$ cat src/rtl/fredkin_pkg.sv
// ============================================================================
//  Module      : fredkin_pkg
//  Description : Shared types and helpers for the Fredkin swap sorter.
//  Revision    : 1.0 - initial release
// ============================================================================
`default_nettype none

package fredkin_pkg;

  typedef enum logic [1:0] {
    LOAD  = 2'd0,
    SORT  = 2'd1,
    DRAIN = 2'd2
  } state_t;

  // Number of compare/swap cycles for an odd-even transposition sort.
  function automatic int sort_cycles(input int depth);
    return (depth / 2) * (depth - 1);
  endfunction

  // Swap control: strict unsigned compare, so equal words stay put.
  // Callers zero-extend their words to 64 bits.
  function automatic logic swap_ctrl(input logic [63:0] lo_word, input logic [63:0] hi_word);
    return lo_word > hi_word;
  endfunction

endpackage

`default_nettype wire

$ cat src/rtl/fredkin_word_swap.sv
// ============================================================================
//  Module      : fredkin_word_swap
//  Description : Word-wide conditional swap built from one Fredkin cell per bit.
//  Revision    : 1.0 - initial release
// ============================================================================
`default_nettype none

module fredkin_word_swap #(
  parameter int WIDTH = 8
) (
  input  logic             a,
  input  logic [WIDTH-1:0] b,
  input  logic [WIDTH-1:0] c,
  output logic [WIDTH-1:0] p,
  output logic [WIDTH-1:0] q,
  output logic [WIDTH-1:0] r
);

  for (genvar g = 0; g < WIDTH; g++) begin : g_bit
    assign p[g] = a;
    assign q[g] = (~a & b[g]) | (a & c[g]);
    assign r[g] = (~a & c[g]) | (a & b[g]);
  end

endmodule

`default_nettype wire

$ cat src/rtl/fredkin_sort_ctrl.sv
// ============================================================================
//  Module      : fredkin_sort_ctrl
//  Description : Load / odd-even transposition sort / drain controller that
//                time-shares one fredkin_word_swap over a register bank.
//  Revision    : 1.0 - initial release
// ============================================================================
`default_nettype none

module fredkin_sort_ctrl
  import fredkin_pkg::*;
#(
  parameter int WIDTH = 8,
  parameter int DEPTH = 4
) (
  input  logic             clk,
  input  logic             rst_n,
  input  logic             in_valid,
  output logic             in_ready,
  input  logic [WIDTH-1:0] in_data,
  output logic             out_valid,
  input  logic             out_ready,
  output logic [WIDTH-1:0] out_data,
  output logic             busy,
  output logic [7:0]       swap_cnt
);

  localparam int             c_iw       = $clog2(DEPTH);
  localparam logic [c_iw-1:0] c_last_idx = c_iw'(DEPTH - 1);
  localparam int             c_last_phs = DEPTH - 1;

  state_t            r_state;
  state_t            w_next;
  logic [WIDTH-1:0]  r_bank [DEPTH];
  logic [c_iw-1:0]   r_wr_idx;
  logic [c_iw-1:0]   r_rd_idx;
  logic [c_iw-1:0]   r_pair;
  logic [c_iw-1:0]   r_phase;
  logic [7:0]        r_swap_cnt;

  logic              w_in_acc;
  logic              w_out_acc;
  logic              w_load_last;
  logic              w_drain_last;
  logic              w_phase_end;
  logic              w_sort_done;
  logic [c_iw-1:0]   w_pair_hi;
  logic              w_a;
  logic [WIDTH-1:0]  w_b;
  logic [WIDTH-1:0]  w_c;
  logic [WIDTH-1:0]  w_p;
  logic [WIDTH-1:0]  w_q;
  logic [WIDTH-1:0]  w_r;

  assign w_in_acc     = in_valid  && (r_state == LOAD);
  assign w_out_acc    = out_ready && (r_state == DRAIN);
  assign w_load_last  = w_in_acc  && (r_wr_idx == c_last_idx);
  assign w_drain_last = w_out_acc && (r_rd_idx == c_last_idx);

  // Even phases end at pair DEPTH-2, odd phases at DEPTH-3. With DEPTH=2 the
  // odd phase is empty, so the sort finishes after phase 0.
  assign w_phase_end = r_phase[0] ? (int'(r_pair) >= DEPTH - 3) : (int'(r_pair) >= DEPTH - 2);
  assign w_sort_done = w_phase_end && ((int'(r_phase) == c_last_phs) || (DEPTH == 2));

  assign w_pair_hi = r_pair + c_iw'(1);
  assign w_b       = r_bank[r_pair];
  assign w_c       = r_bank[w_pair_hi];
  assign w_a       = swap_ctrl(64'(w_b), 64'(w_c));

  fredkin_word_swap #(
    .WIDTH (WIDTH)
  ) u_swap (
    .a (w_a),
    .b (w_b),
    .c (w_c),
    .p (w_p),
    .q (w_q),
    .r (w_r)
  );

  assert property (@(posedge clk) disable iff (!rst_n) w_p == {WIDTH{w_a}});

  always_ff @(posedge clk or negedge rst_n) begin
    if (!rst_n) begin
      r_state <= LOAD;
    end else begin
      r_state <= w_next;
    end
  end

  always_comb begin
    w_next    = r_state;
    in_ready  = 1'b0;
    out_valid = 1'b0;
    busy      = 1'b0;
    case (r_state)
      LOAD: begin
        in_ready = 1'b1;
        if (w_load_last) w_next = SORT;
      end
      SORT: begin
        busy = 1'b1;
        if (w_sort_done) w_next = DRAIN;
      end
      DRAIN: begin
        busy      = 1'b1;
        out_valid = 1'b1;
        if (w_drain_last) w_next = LOAD;
      end
      default: w_next = LOAD;
    endcase
  end

  always_ff @(posedge clk or negedge rst_n) begin
    if (!rst_n) begin
      for (int k = 0; k < DEPTH; k++) r_bank[k] <= '0;
      r_wr_idx   <= '0;
      r_rd_idx   <= '0;
      r_pair     <= '0;
      r_phase    <= '0;
      r_swap_cnt <= '0;
    end else begin
      case (r_state)
        LOAD: begin
          if (w_in_acc) begin
            r_bank[r_wr_idx] <= in_data;
            r_wr_idx         <= w_load_last ? '0 : r_wr_idx + c_iw'(1);
          end
          if (w_load_last) begin
            r_swap_cnt <= '0;
            r_pair     <= '0;
            r_phase    <= '0;
          end
        end
        SORT: begin
          r_bank[r_pair]    <= w_q;
          r_bank[w_pair_hi] <= w_r;
          if (w_a) r_swap_cnt <= r_swap_cnt + 8'd1;
          if (w_phase_end) begin
            r_phase <= r_phase + c_iw'(1);
            r_pair  <= r_phase[0] ? '0 : c_iw'(1);
          end else begin
            r_pair  <= r_pair + c_iw'(2);
          end
        end
        DRAIN: begin
          if (w_out_acc) r_rd_idx <= w_drain_last ? '0 : r_rd_idx + c_iw'(1);
          if (w_drain_last) r_wr_idx <= '0;
        end
        default: ;
      endcase
    end
  end

  assign out_data = r_bank[r_rd_idx];
  assign swap_cnt = r_swap_cnt;

endmodule

`default_nettype wire
$ cat config.mk
export PLATFORM = ihp-sg13g2
export DESIGN_NAME = fredkin_sort_ctrl
export DESIGN_NICKNAME = d
export VERILOG_FILES = /design/src/rtl/fredkin_pkg.sv /design/src/rtl/fredkin_word_swap.sv /design/src/rtl/fredkin_sort_ctrl.sv
export SDC_FILE = /design/constraint.sdc
export NUM_CORES = 1
export LEC_CHECK = 0
export BUFFER_PORTS_ARGS = -buffer_cell sg13g2_buf_1
export CAP_MARGIN = 20
export CORE_AREA = 18 18 200 203
export DETAILED_ROUTE_END_ITERATION = 7
export DIE_AREA = 0 0 218 221
export GPL_TIMING_DRIVEN = 1
export HOLD_SLACK_MARGIN = 0.03
export PLACE_DENSITY = 0.46
export SKIP_CTS_REPAIR_TIMING = 1
export SLEW_MARGIN = 20
export SYNTH_ARGS = -nofsm -noshare
export SYNTH_HDL_FRONTEND = slang
export SYNTH_SLANG_ARGS = --single-unit
$ cat constraint.sdc
create_clock -name clk -period 3.13 [get_ports clk]
set_clock_uncertainty 0.15 [all_clocks]
set_input_delay 0.626 -clock clk [delete_from_list [all_inputs] [get_ports clk]]
set_output_delay 0.626 -clock clk [all_outputs]
set_load 0.01 [all_outputs]
==> metrics.md, run 1 <==
| Metric | Value |
|---|---|
| Status | finished, final reports clean |
| Htree depth | 3 |
| Fillers | 2294 |
| Final cycle utilization of the critical path | around 87% |
| DRT iter0 DRCs | 304 |
| Worst skew pair latency | 0.19 ns |
| Kind of critical path | flip-flop to flip-flop |
| Routed Antenna Nets | 0 |
| Gr ovfl total | 0 |
| Pre-antenna DRT Iters | 4 |
| Post-Syn Instances | 554 |
| Metal3 wire len | 9720 microns |
| DR DRC count | 0 |
| Vias in the first global route | 4183 |
| Setup Viol. Count Final | 0 |
| Port Buf Inserts | 30 |
| Avg WL per Cell | 34.8 microns |
| CP Capture Type | flip-flop |
| CTS sink cnt | 50 |
| CP arrival | 2.66 ns |
| Global-route wire length before repair | 31000 microns |
| Initial antenna violation count | 0 |
| TritonCTS clock tree | built |
| Via-to-Cell Ratio | between 7 and 8 |
| Hold Crit Class | flip-flop to flip-flop |
| Max-slew violations | 0 |
| Max clock buf depth | 2 |
| GP Congestion | 0.493 |
| Setup tns final | 0 ns |
| F_max | 0.366 GHz |
| Top-Level Pins | 31 |
| Slowest CP cell | buf_1 |
| Startpoint types | flip-flop |
| Cell chain of the critical path | buf_2 -> buf_1 -> nor2_1 -> a221oi_1 -> o21ai_1 -> a221oi_1 -> o21ai_1 -> o21ai_1 -> buf_1 -> buf_1 -> a21oi_1 -> nand2_1 -> mux2_1 |
| Largest stage delay on the critical path | 0.28 ns |
| Final Hold Vio Count | 0 |
| Core area | 32900 sq um |
| Crit path depth | 13 |
| CTS root buf | buf_8 |
| Rows | 48 |
| Reg2reg path depth | 13 |
| RSZ-0062 raised after global routing | false |
| Mapped cell area | 8180 sq um |
| Synth Warn # | 1 |
| Setup ws final | roughly 0.40 ns |
| Hold depth | 1 |
| Layout cell share with drive strength beyond 1 | 4.19% |
| Slew headroom | 61.7% |
| CP Data Required Time | 3.05 ns |
| Area growth from synthesis to layout | 2.95% |
| Gr usage total | 5.78% |
| Initial Util | roughly a quarter |
| WP buf/inv | 4 |
| WL Metal2 | around 10000 microns |
| Die Height | roughly 220 microns |
| Largest net degree at the start of global routing | 9 |
| Register area share after synthesis | 30.0% |
| WL Metal4 | 953 microns |
| Die area | 48200 sq um |
| Pins over their fanout limit | 0 |
| WL final | ~21000 microns |
| Die width | between 200 and 250 microns |
| Setup slack at placement | 0.410 ns |
| Syn Nets | 566 |
| Max Cap Viol | 0 |
| Clk slew on worst S/H paths | 0.03 ns |
| Placed wire-length estimate | 15400 microns |
| Tap cells | 0 |
| Synth Area per Inst | 14.8 sq um |
| CTS buffer count | 9 |
| Minimum clock period | ~2.7 ns |
| Nets | 604 |
| Worst path top cell family by delay | compound AO/OA/AOI/OAI gates |
| Yosys reg bits | 50 |
| Worst Max-Slew Pin Slew | 0.961 ns |
| Count of different cell masters after synthesis | 31 |
| Ant diodes | 0 |
| Crit Path Max Fanout | 8 |
| Via count | 4201 |
-- synthesized netlist by cell type (all sizes together) --
| master | instances | area share [%] |
|---|---|---|
| mux4 | 25 | 12 |
| a21o | 38 | 5.9 |
| dfrbpq | 50 | 30 |
| nor3 | 8 | 0.89 |
| and2 | 22 | 2.4 |
| buf | 64 | 8.3 |
| inv | 32 | 2.2 |
| nand2 | 48 | 4.3 |
| xnor2 | 15 | 2.7 |
| nand3 | 36 | 4.0 |
| nor2 | 35 | 3.1 |
| mux2 | 21 | 4.8 |
| xor2 | 9 | 1.6 |
| nand2b | 16 | 1.8 |
| nor4 | 1 | 0.13 |
| nand4 | 5 | 0.67 |
| a22oi | 29 | 3.8 |
| or4 | 1 | 0.18 |
| or2 | 7 | 0.78 |
| nor2b | 19 | 2.2 |
| and3 | 1 | 0.16 |
| a21oi | 27 | 3.0 |
| o21ai | 36 | 4.0 |
| a221oi | 9 | 1.6 |
-- metal layers --
layer | up-vias | GRT usage (%) | part of all wire [%]
Metal1 | 2079 | - | -
Metal5 | - | 0 | 0.053
Metal3 | 143 | 9.61 | 47
Metal4 | 6 | 0.437 | 4.6
Metal2 | 1973 | 13.6 | 48
-- area by class of cell --
cell class | instances | area, sq um | area share, %
clock buffers | 9 | 212 | 2.52
clock inverters | 6 | 32.7 | 0.388
inverters | 32 | 176 | 2.09
multi-input cells | 408 | 4880 | 57.9
flip-flops and latches | 50 | 2450 | 29.1
repair buffers | 91 | 671 | 7.97
-- layout by cell type (no fill, tap or decap), types with 7 or more instances in the layout --
| cell | count |
|---|---|
| buf_1 | 85 |
| dfrbpq_1 | 50 |
| nand2_1 | 48 |
| a21o_1 | 38 |
| inv_1 | 37 |
| o21ai_1 | 36 |
| nand3_1 | 36 |
| nor2_1 | 35 |
| a22oi_1 | 29 |
| a21oi_1 | 27 |
| mux4_1 | 25 |
| and2_1 | 22 |
| nor2b_1 | 17 |
| nand2b_1 | 16 |
| xnor2_1 | 15 |
| mux2_1 | 14 |
| a221oi_1 | 9 |
| xor2_1 | 9 |
| buf_8 | 9 |
| nor3_1 | 8 |
| or2_1 | 7 |
| mux2_2 | 7 |
-- stage by stage --
stage | cells | hold slack (ns) | instance area [sq um] | utilization [%]
6_report | 596 | 0.142 | 8420 | 25.6
3_5_place_dp | 581 | 0.141 | 8170 | 24.8
2_1_floorplan | 554 | 0.133 | 8180 | -
3_3_place_gp | 581 | 0.135 | 8170 | 24.8
5_1_grt | 596 | 0.164 | 8420 | 25.6
4_1_cts | 596 | 0.152 | 8420 | 25.6
-- worst register-to-register path: cells and delay by family (launching register included) --
kind	cells	stage delay [ns]
compound gates	6	0.95
buf+inv	4	0.93
flops	1	0.25
mux	1	0.16
simple gates	2	0.17
-- cell families (layout without fill, tap and decap cells) --
kind of cell | after synthesis | in the layout | synth area share [%]
XOR/XNOR | 24 | 24 | 4.26
flip-flops | 50 | 50 | 30.0
multiplexers | 46 | 46 | 16.5
buffers and inverters | 96 | 138 | 10.4
AND/OR/NAND/NOR | 199 | 199 | 20.6
AO/OA/AOI/OAI | 139 | 139 | 18.3
-- state kept, by name, summed over array words and instances, names as in the netlist --
register and count:
swap_cnt 8, r_pair 2, r_wr_idx 2, r_bank 32, r_rd_idx 2, r_phase 2
r_state 2
-- worst paths after layout --
kind	start	to	slack, ns
max	r_pair[0]$_DFFE_PN0P_	swap_cnt[7]$_DFFE_PN0P_	0.40
min	r_rd_idx[1]$_DFFE_PN0P_	r_rd_idx[1]$_DFFE_PN0P_	0.14
max reg2reg	r_pair[0]$_DFFE_PN0P_	swap_cnt[7]$_DFFE_PN0P_	0.40
min reg2reg	r_rd_idx[1]$_DFFE_PN0P_	r_rd_idx[1]$_DFFE_PN0P_	0.14
max in group asynchronous	rst_n	r_bank[0]$_DFFE_PN0P_	1.59
min in group asynchronous	rst_n	swap_cnt[4]$_DFFE_PN0P_	0.57
Power of run 1 is left out: the tool's default activity adds up to more than one toggle a clock period on the data nets, which glitch-free logic cannot reach.
==> run 2: changes to the inputs <==
--- a/config.mk
+++ b/config.mk
@@ -7,12 +7,15 @@
 export LEC_CHECK = 0
 export BUFFER_PORTS_ARGS = -buffer_cell sg13g2_buf_1
 export CAP_MARGIN = 20
+export CELL_PAD_IN_SITES_DETAIL_PLACEMENT = 1
+export CELL_PAD_IN_SITES_GLOBAL_PLACEMENT = 2
 export CORE_AREA = 18 18 200 203
 export DETAILED_ROUTE_END_ITERATION = 7
 export DIE_AREA = 0 0 218 221
 export GPL_TIMING_DRIVEN = 1
 export HOLD_SLACK_MARGIN = 0.03
-export PLACE_DENSITY = 0.46
+export PLACE_DENSITY = 0.61
+export SETUP_SLACK_MARGIN = 0.4
 export SKIP_CTS_REPAIR_TIMING = 1
 export SLEW_MARGIN = 20
 export SYNTH_ARGS = -nofsm -noshare
==> run 2 against run 1 <==
- die area stayed put
- final area is 0.50% higher
- via count is 2.8% lower
- critical path type unchanged
- sequential share of layout area is 0.12 points lower
- first-iteration DRC count is 15% lower
- register-to-register slack better by 0.20 ns
==> metrics.md, run 2 (same netlist as run 1, synthesis figures left out) <==
| Metric | Value |
|---|---|
| Gr usage total | 6.16% |
| GP Congestion | 0.467 |
| Routed Antenna Nets | 0 |
| Most common cell after layout, fill and taps aside | buf_1 |
| Area growth from synthesis to layout | 3.46% |
| Status | finished, final reports clean |
| Min Hold Slack | 0.151 ns |
| Slew headroom | about three quarters |
| Vias in the first global route | approximately 4400 |
| RSZ-0062 raised after global routing | false |
| Largest stage delay on the critical path | 0.26 ns |
| Rows | 48 |
| Global-route wire length before repair | 32900 microns |
| Minimum clock period | 2.54 ns |
| Final Hold Vio Count | 0 |
| Setup tns final | 0 ns |
| Setup ws final | approximately 0.59 ns |
| Hold depth | 1 |
| Initial antenna violation count | 0 |
| Hold Crit Class | flip-flop to flip-flop |
| CTS sink cnt | 50 |
| Cell chain of the critical path | buf_2 -> nor2b_1 -> buf_1 -> nand3_1 -> nand4_1 -> nand4_1 -> or4_1 -> o21ai_1 -> xnor2_1 -> buf_1 -> mux2_2 -> a21o_1 |
| Most frequent cells in the layout | 88 x buf_1, 49 x dfrbpq_1, 48 x nand2_1 |
| Tap cells | 0 |
| CTS buffer count | 9 |
| Initial Util | 24.8% |
| Max Cap Viol | 0 |
| Via count | 4084 |
| Worst skew pair latency | 0.19 ns |
| Layout cell share with drive strength beyond 1 | 4.66% |
| Ant diodes | 0 |
| Placed wire-length estimate | between 15000 and 20000 microns |
| Max clock buf depth | 2 |
| DR DRC count | 0 |
| Nets | between 600 and 700 |
| Largest net degree at the start of global routing | 9 |
| R2R Setup Slk | approximately 0.59 ns |
| Via-to-Cell Ratio | 6.80 |
| Crit Path Max Fanout | 8 |
| Worst Max-Slew Pin Slew | approximately 0.66 ns |
| DRT iter0 DRCs | ~260 |
| Pre-antenna DRT Iters | 4 |
| Core area | ~33000 sq um |
| Clk slew on worst S/H paths | 0.04 ns |
| Gr ovfl total | 0 |
| WL final | approximately 22000 microns |
| F_max | about 0.39 GHz |
| Max-slew violations | 0 |
| Port Buf Inserts | 30 |
| Slowest CP cell | xnor2_1 |
| Die area | 48200 sq um |
| Largest register FFs | 32 |
| Htree depth | 3 |
| TritonCTS clock tree | built |
| CP Data Required Time | 3.05 ns |
| Setup slack at placement | 0.431 ns |
| Setup Viol. Count Final | 0 |
| Die Height | 221 microns |
| Pins over their fanout limit | 0 |
| Reg2reg path depth | 12 |
| Kind of critical path | flip-flop to flip-flop |
| CTS root buf | buf_8 |
| Avg WL per Cell | between 30 and 40 microns |
| CP arrival | between 2 and 2.5 ns |
| Final cycle utilization of the critical path | roughly four fifths |
| Top reg by flops | r_bank |
| Die width | between 200 and 250 microns |
| Startpoint types | flip-flop |
| Top-Level Pins | 31 |
| CP Capture Type | flip-flop |
==> run 2: path summary, 6_finish.rpt <==
path | from | end
worst max-delay path | r_pair[0]$_DFFE_PN0P_ | r_bank[20]$_DFFE_PN0P_
worst min-delay path | r_rd_idx[1]$_DFFE_PN0P_ | r_rd_idx[1]$_DFFE_PN0P_
worst max register to register | r_pair[0]$_DFFE_PN0P_ | r_bank[20]$_DFFE_PN0P_
worst min register to register | r_rd_idx[1]$_DFFE_PN0P_ | r_rd_idx[1]$_DFFE_PN0P_
max in group asynchronous | rst_n | r_bank[0]$_DFFE_PN0P_
min in group asynchronous | rst_n | swap_cnt[2]$_DFFE_PN0P_
==> run 2: stage by stage <==
stage | util, % | instances | instance area, sq um
after global placement | 24.9 | 586 | 8210
after CTS | 25.7 | 601 | 8450
after detailed placement | 24.9 | 586 | 8210
after floorplan | - | 554 | 8180
after global routing | 25.7 | 601 | 8460
final | 25.7 | 601 | 8460
==> run 2: final cells by class <==
cell class	count	area, sq um
Multi-Input combinational cell	408	4880
Sequential cell	50	2450
Inverter	32	176
Fill cell	2477	24500
Clock inverter	6	32.7
Clock buffer	9	212
Timing Repair Buffer	96	711
==> run 2: per-layer routing <==
metal / vias up / GRT usage [%] / wire (microns) / part of all wire, %
Metal5: - / 0 / 0 / 0
Metal4: 0 / 0.00931 / 689 / 3.2
Metal3: 76 / 10.1 / 10000 / 46
Metal2: 1927 / 15.1 / 10900 / 50
Metal1: 2081 / - / - / -
==> run 2: worst max-delay path, delay by kind of cell, from the launching register on <==
kind            cells  cell delay, ns
compound gates      2            0.19
xor+xnor            1            0.26
buf+inv             3            0.60
flops               1            0.25
mux                 1            0.24
simple gates        5            0.74
Power of run 2 is left out for the same reason.
==> run 3: changes to the inputs <==
==> constraint.sdc (replaced) <==
create_clock -name clk -period 2.4 [get_ports clk]
set_clock_uncertainty 0.15 [all_clocks]
set_input_delay 0.48 -clock clk [delete_from_list [all_inputs] [get_ports clk]]
set_output_delay 0.48 -clock clk [all_outputs]
set_load 0.01 [all_outputs]
==> run 3 against run 2 <==
- flip-flop and latch count unchanged
- hold slack better by 0.0089 ns
- non-clock buffer count up 39
- core utilization up 1.8 points
- cell count up 6.5%
- setup slack worse by 0.38 ns
- critical endpoint is now r_bank[0]$_DFFE_PN0P_
- critical path type unchanged
- via count up 5.6%
- global-route usage about the same
- sequential share of layout area down 1.8 points
==> metrics.md, run 3 (same netlist as run 1, synthesis figures left out) <==
| Metric | Value |
|---|---|
| Status | finished, final reports clean |
| Setup Viol. Count Final | 0 |
| Die area | 48200 sq um |
| Initial Util | 24.8% |
| Clk slew on worst S/H paths | 0.03 ns |
| Worst path top cell family by delay | simple AND/OR/NAND/NOR gates |
| Most common cell after layout, fill and taps aside | buf_1 |
| Top-Level Pins | 31 |
| DRT iter0 DRCs | 223 |
| Largest register FFs | 32 |
| Htree depth | 3 |
| WP buf/inv | 3 |
| Minimum clock period | 2.19 ns |
| Nets | 648 |
| CTS buffer count | 9 |
| Via-to-Cell Ratio | around 6.7 |
| Worst Max-Slew Pin Slew | 0.553 ns |
| Rows | 48 |
| Final cycle utilization of the critical path | 91.2% |
| Pre-antenna DRT Iters | 4 |
| CP arrival | 2.11 ns |
| Pins over their fanout limit | 0 |
| RSZ-0062 raised after global routing | true |
| Largest stage delay on the critical path | 0.24 ns |
| CP Data Required Time | 2.32 ns |
| Area growth from synthesis to layout | 10.5% |
| Max Cap Viol | 0 |
| Core area | 32900 sq um |
| Layout cell share with drive strength beyond 1 | 10.0% |
| Cell Count Post-Placement | 597 |
| Global-route wire length before repair | about 33000 microns |
| Avg WL per Cell | ~35 microns |
| Fin cells | 640 |
| Vias in the first global route | ~4400 |
| Top reg by flops | r_bank |
| Slowest CP cell | dfrbpq_2 |
| Gr usage total | roughly 6.2% |
| Die width | 218 microns |
| Die Height | about 220 microns |
| Tap cells | 0 |
| Port Buf Inserts | 30 |
| Largest net degree at the start of global routing | 9 |
| Slew headroom | 78.0% |
| Worst skew pair latency | 0.19 ns |
| TritonCTS clock tree | built |
| WL final | 22400 microns |
| CP Capture Type | flip-flop |
| Routed Antenna Nets | 0 |
| Fillers | 2446 |
| Crit Path Max Fanout | 8 |
| Hold Crit Class | flip-flop to flip-flop |
| Ant diodes | 0 |
| Most frequent cells in the layout | 110 x buf_1, 46 x nand2_1, 45 x dfrbpq_1 |
| Setup tns final | 0 ns |
| F_max | 0.457 GHz |
| DR DRC count | 0 |
| Core Util, Final | roughly 27% |
| Placed wire-length estimate | 17000 microns |
| GP Congestion | around 0.47 |
| Cell mode on critical path | buf_2 |
| Max-slew violations | 0 |
| Cell chain of the critical path | buf_2 -> nor2b_2 -> mux4_1 -> a221oi_1 -> nand4_1 -> or4_1 -> o21ai_1 -> buf_2 -> xnor2_1 -> buf_2 -> mux2_2 -> a21o_1 |
| CTS root buf | buf_8 |
| Via count | between 4000 and 5000 |
| Initial antenna violation count | 0 |
| Max clock buf depth | 2 |
| CTS sink cnt | 50 |
| Startpoint types | flip-flop |
| Gr ovfl total | 0 |
| Final Hold Vio Count | 0 |
| Kind of critical path | flip-flop to flip-flop |
==> run 3: changes by cell type in the layout (fill, tap and decap cells not counted), moves of 4 or more <==
cell      delta
dfrbpq_1     -4
buf_1       +22
a21oi_2      +4
dfrbpq_2     +4
buf_8       +12
a21oi_1      -4
nor2b_2      +4
nor2b_1      -4
==> run 3: worst paths after layout <==
| check | slack [ns] | from | to | cells past startpoint |
|---|---|---|---|---|
| max | 0.21 | r_pair[0]$_DFFE_PN0P_ | r_bank[0]$_DFFE_PN0P_ | 12 |
| min reg2reg | 0.16 | r_wr_idx[0]$_DFFE_PN0P_ | r_wr_idx[0]$_DFFE_PN0P_ | 2 |
| min | 0.16 | r_wr_idx[0]$_DFFE_PN0P_ | r_wr_idx[0]$_DFFE_PN0P_ | 2 |
| max in group asynchronous | 1.11 | rst_n | r_bank[24]$_DFFE_PN0P_ | 3 |
| max reg2reg | 0.21 | r_pair[0]$_DFFE_PN0P_ | r_bank[0]$_DFFE_PN0P_ | 12 |
| min in group asynchronous | 0.45 | rst_n | swap_cnt[6]$_DFFE_PN0P_ | 1 |
==> run 3: tightest hold or removal path: cells and delay by family (launching register included) <==
family           cells  cell delay [ns]
AND/OR/NAND/NOR      1             0.05
flip-flops           1             0.18
AO/OA/AOI/OAI        1             0.04
==> run 3: routing by layer <==
layer / share of wire (%) / track usage [%] / wire, microns
Metal2: 53 / 15.5 / 11800
Metal4: 2.8 / 0 / 639
Metal3: 44 / 9.85 / 9960
Metal5: 0 / 0 / 0
==> run 3: final cells by class <==
type / count / area (sq um) / share of cell area, %
clock inverters: 6 / 32.7 / 0.361
repair buffers: 135 / 1220 / 13.5
clock buffers: 9 / 212 / 2.35
flip-flops and latches: 50 / 2460 / 27.2
inverters: 32 / 178 / 1.97
multi-input cells: 408 / 4940 / 54.7
==> run 3: stage by stage <==
step | cell area [sq um] | setup WS, ns | hold slack [ns]
final | 9040 | 0.211 | 0.160
after global routing | 9040 | 0.126 | 0.194
after CTS | 8550 | 0.0128 | 0.168
after detailed placement | 8300 | 0.0340 | 0.159
after global placement | 8300 | 0.121 | 0.140
after floorplan | 8180 | 0.413 | 0.133
Power of run 3 is left out for the same reason.
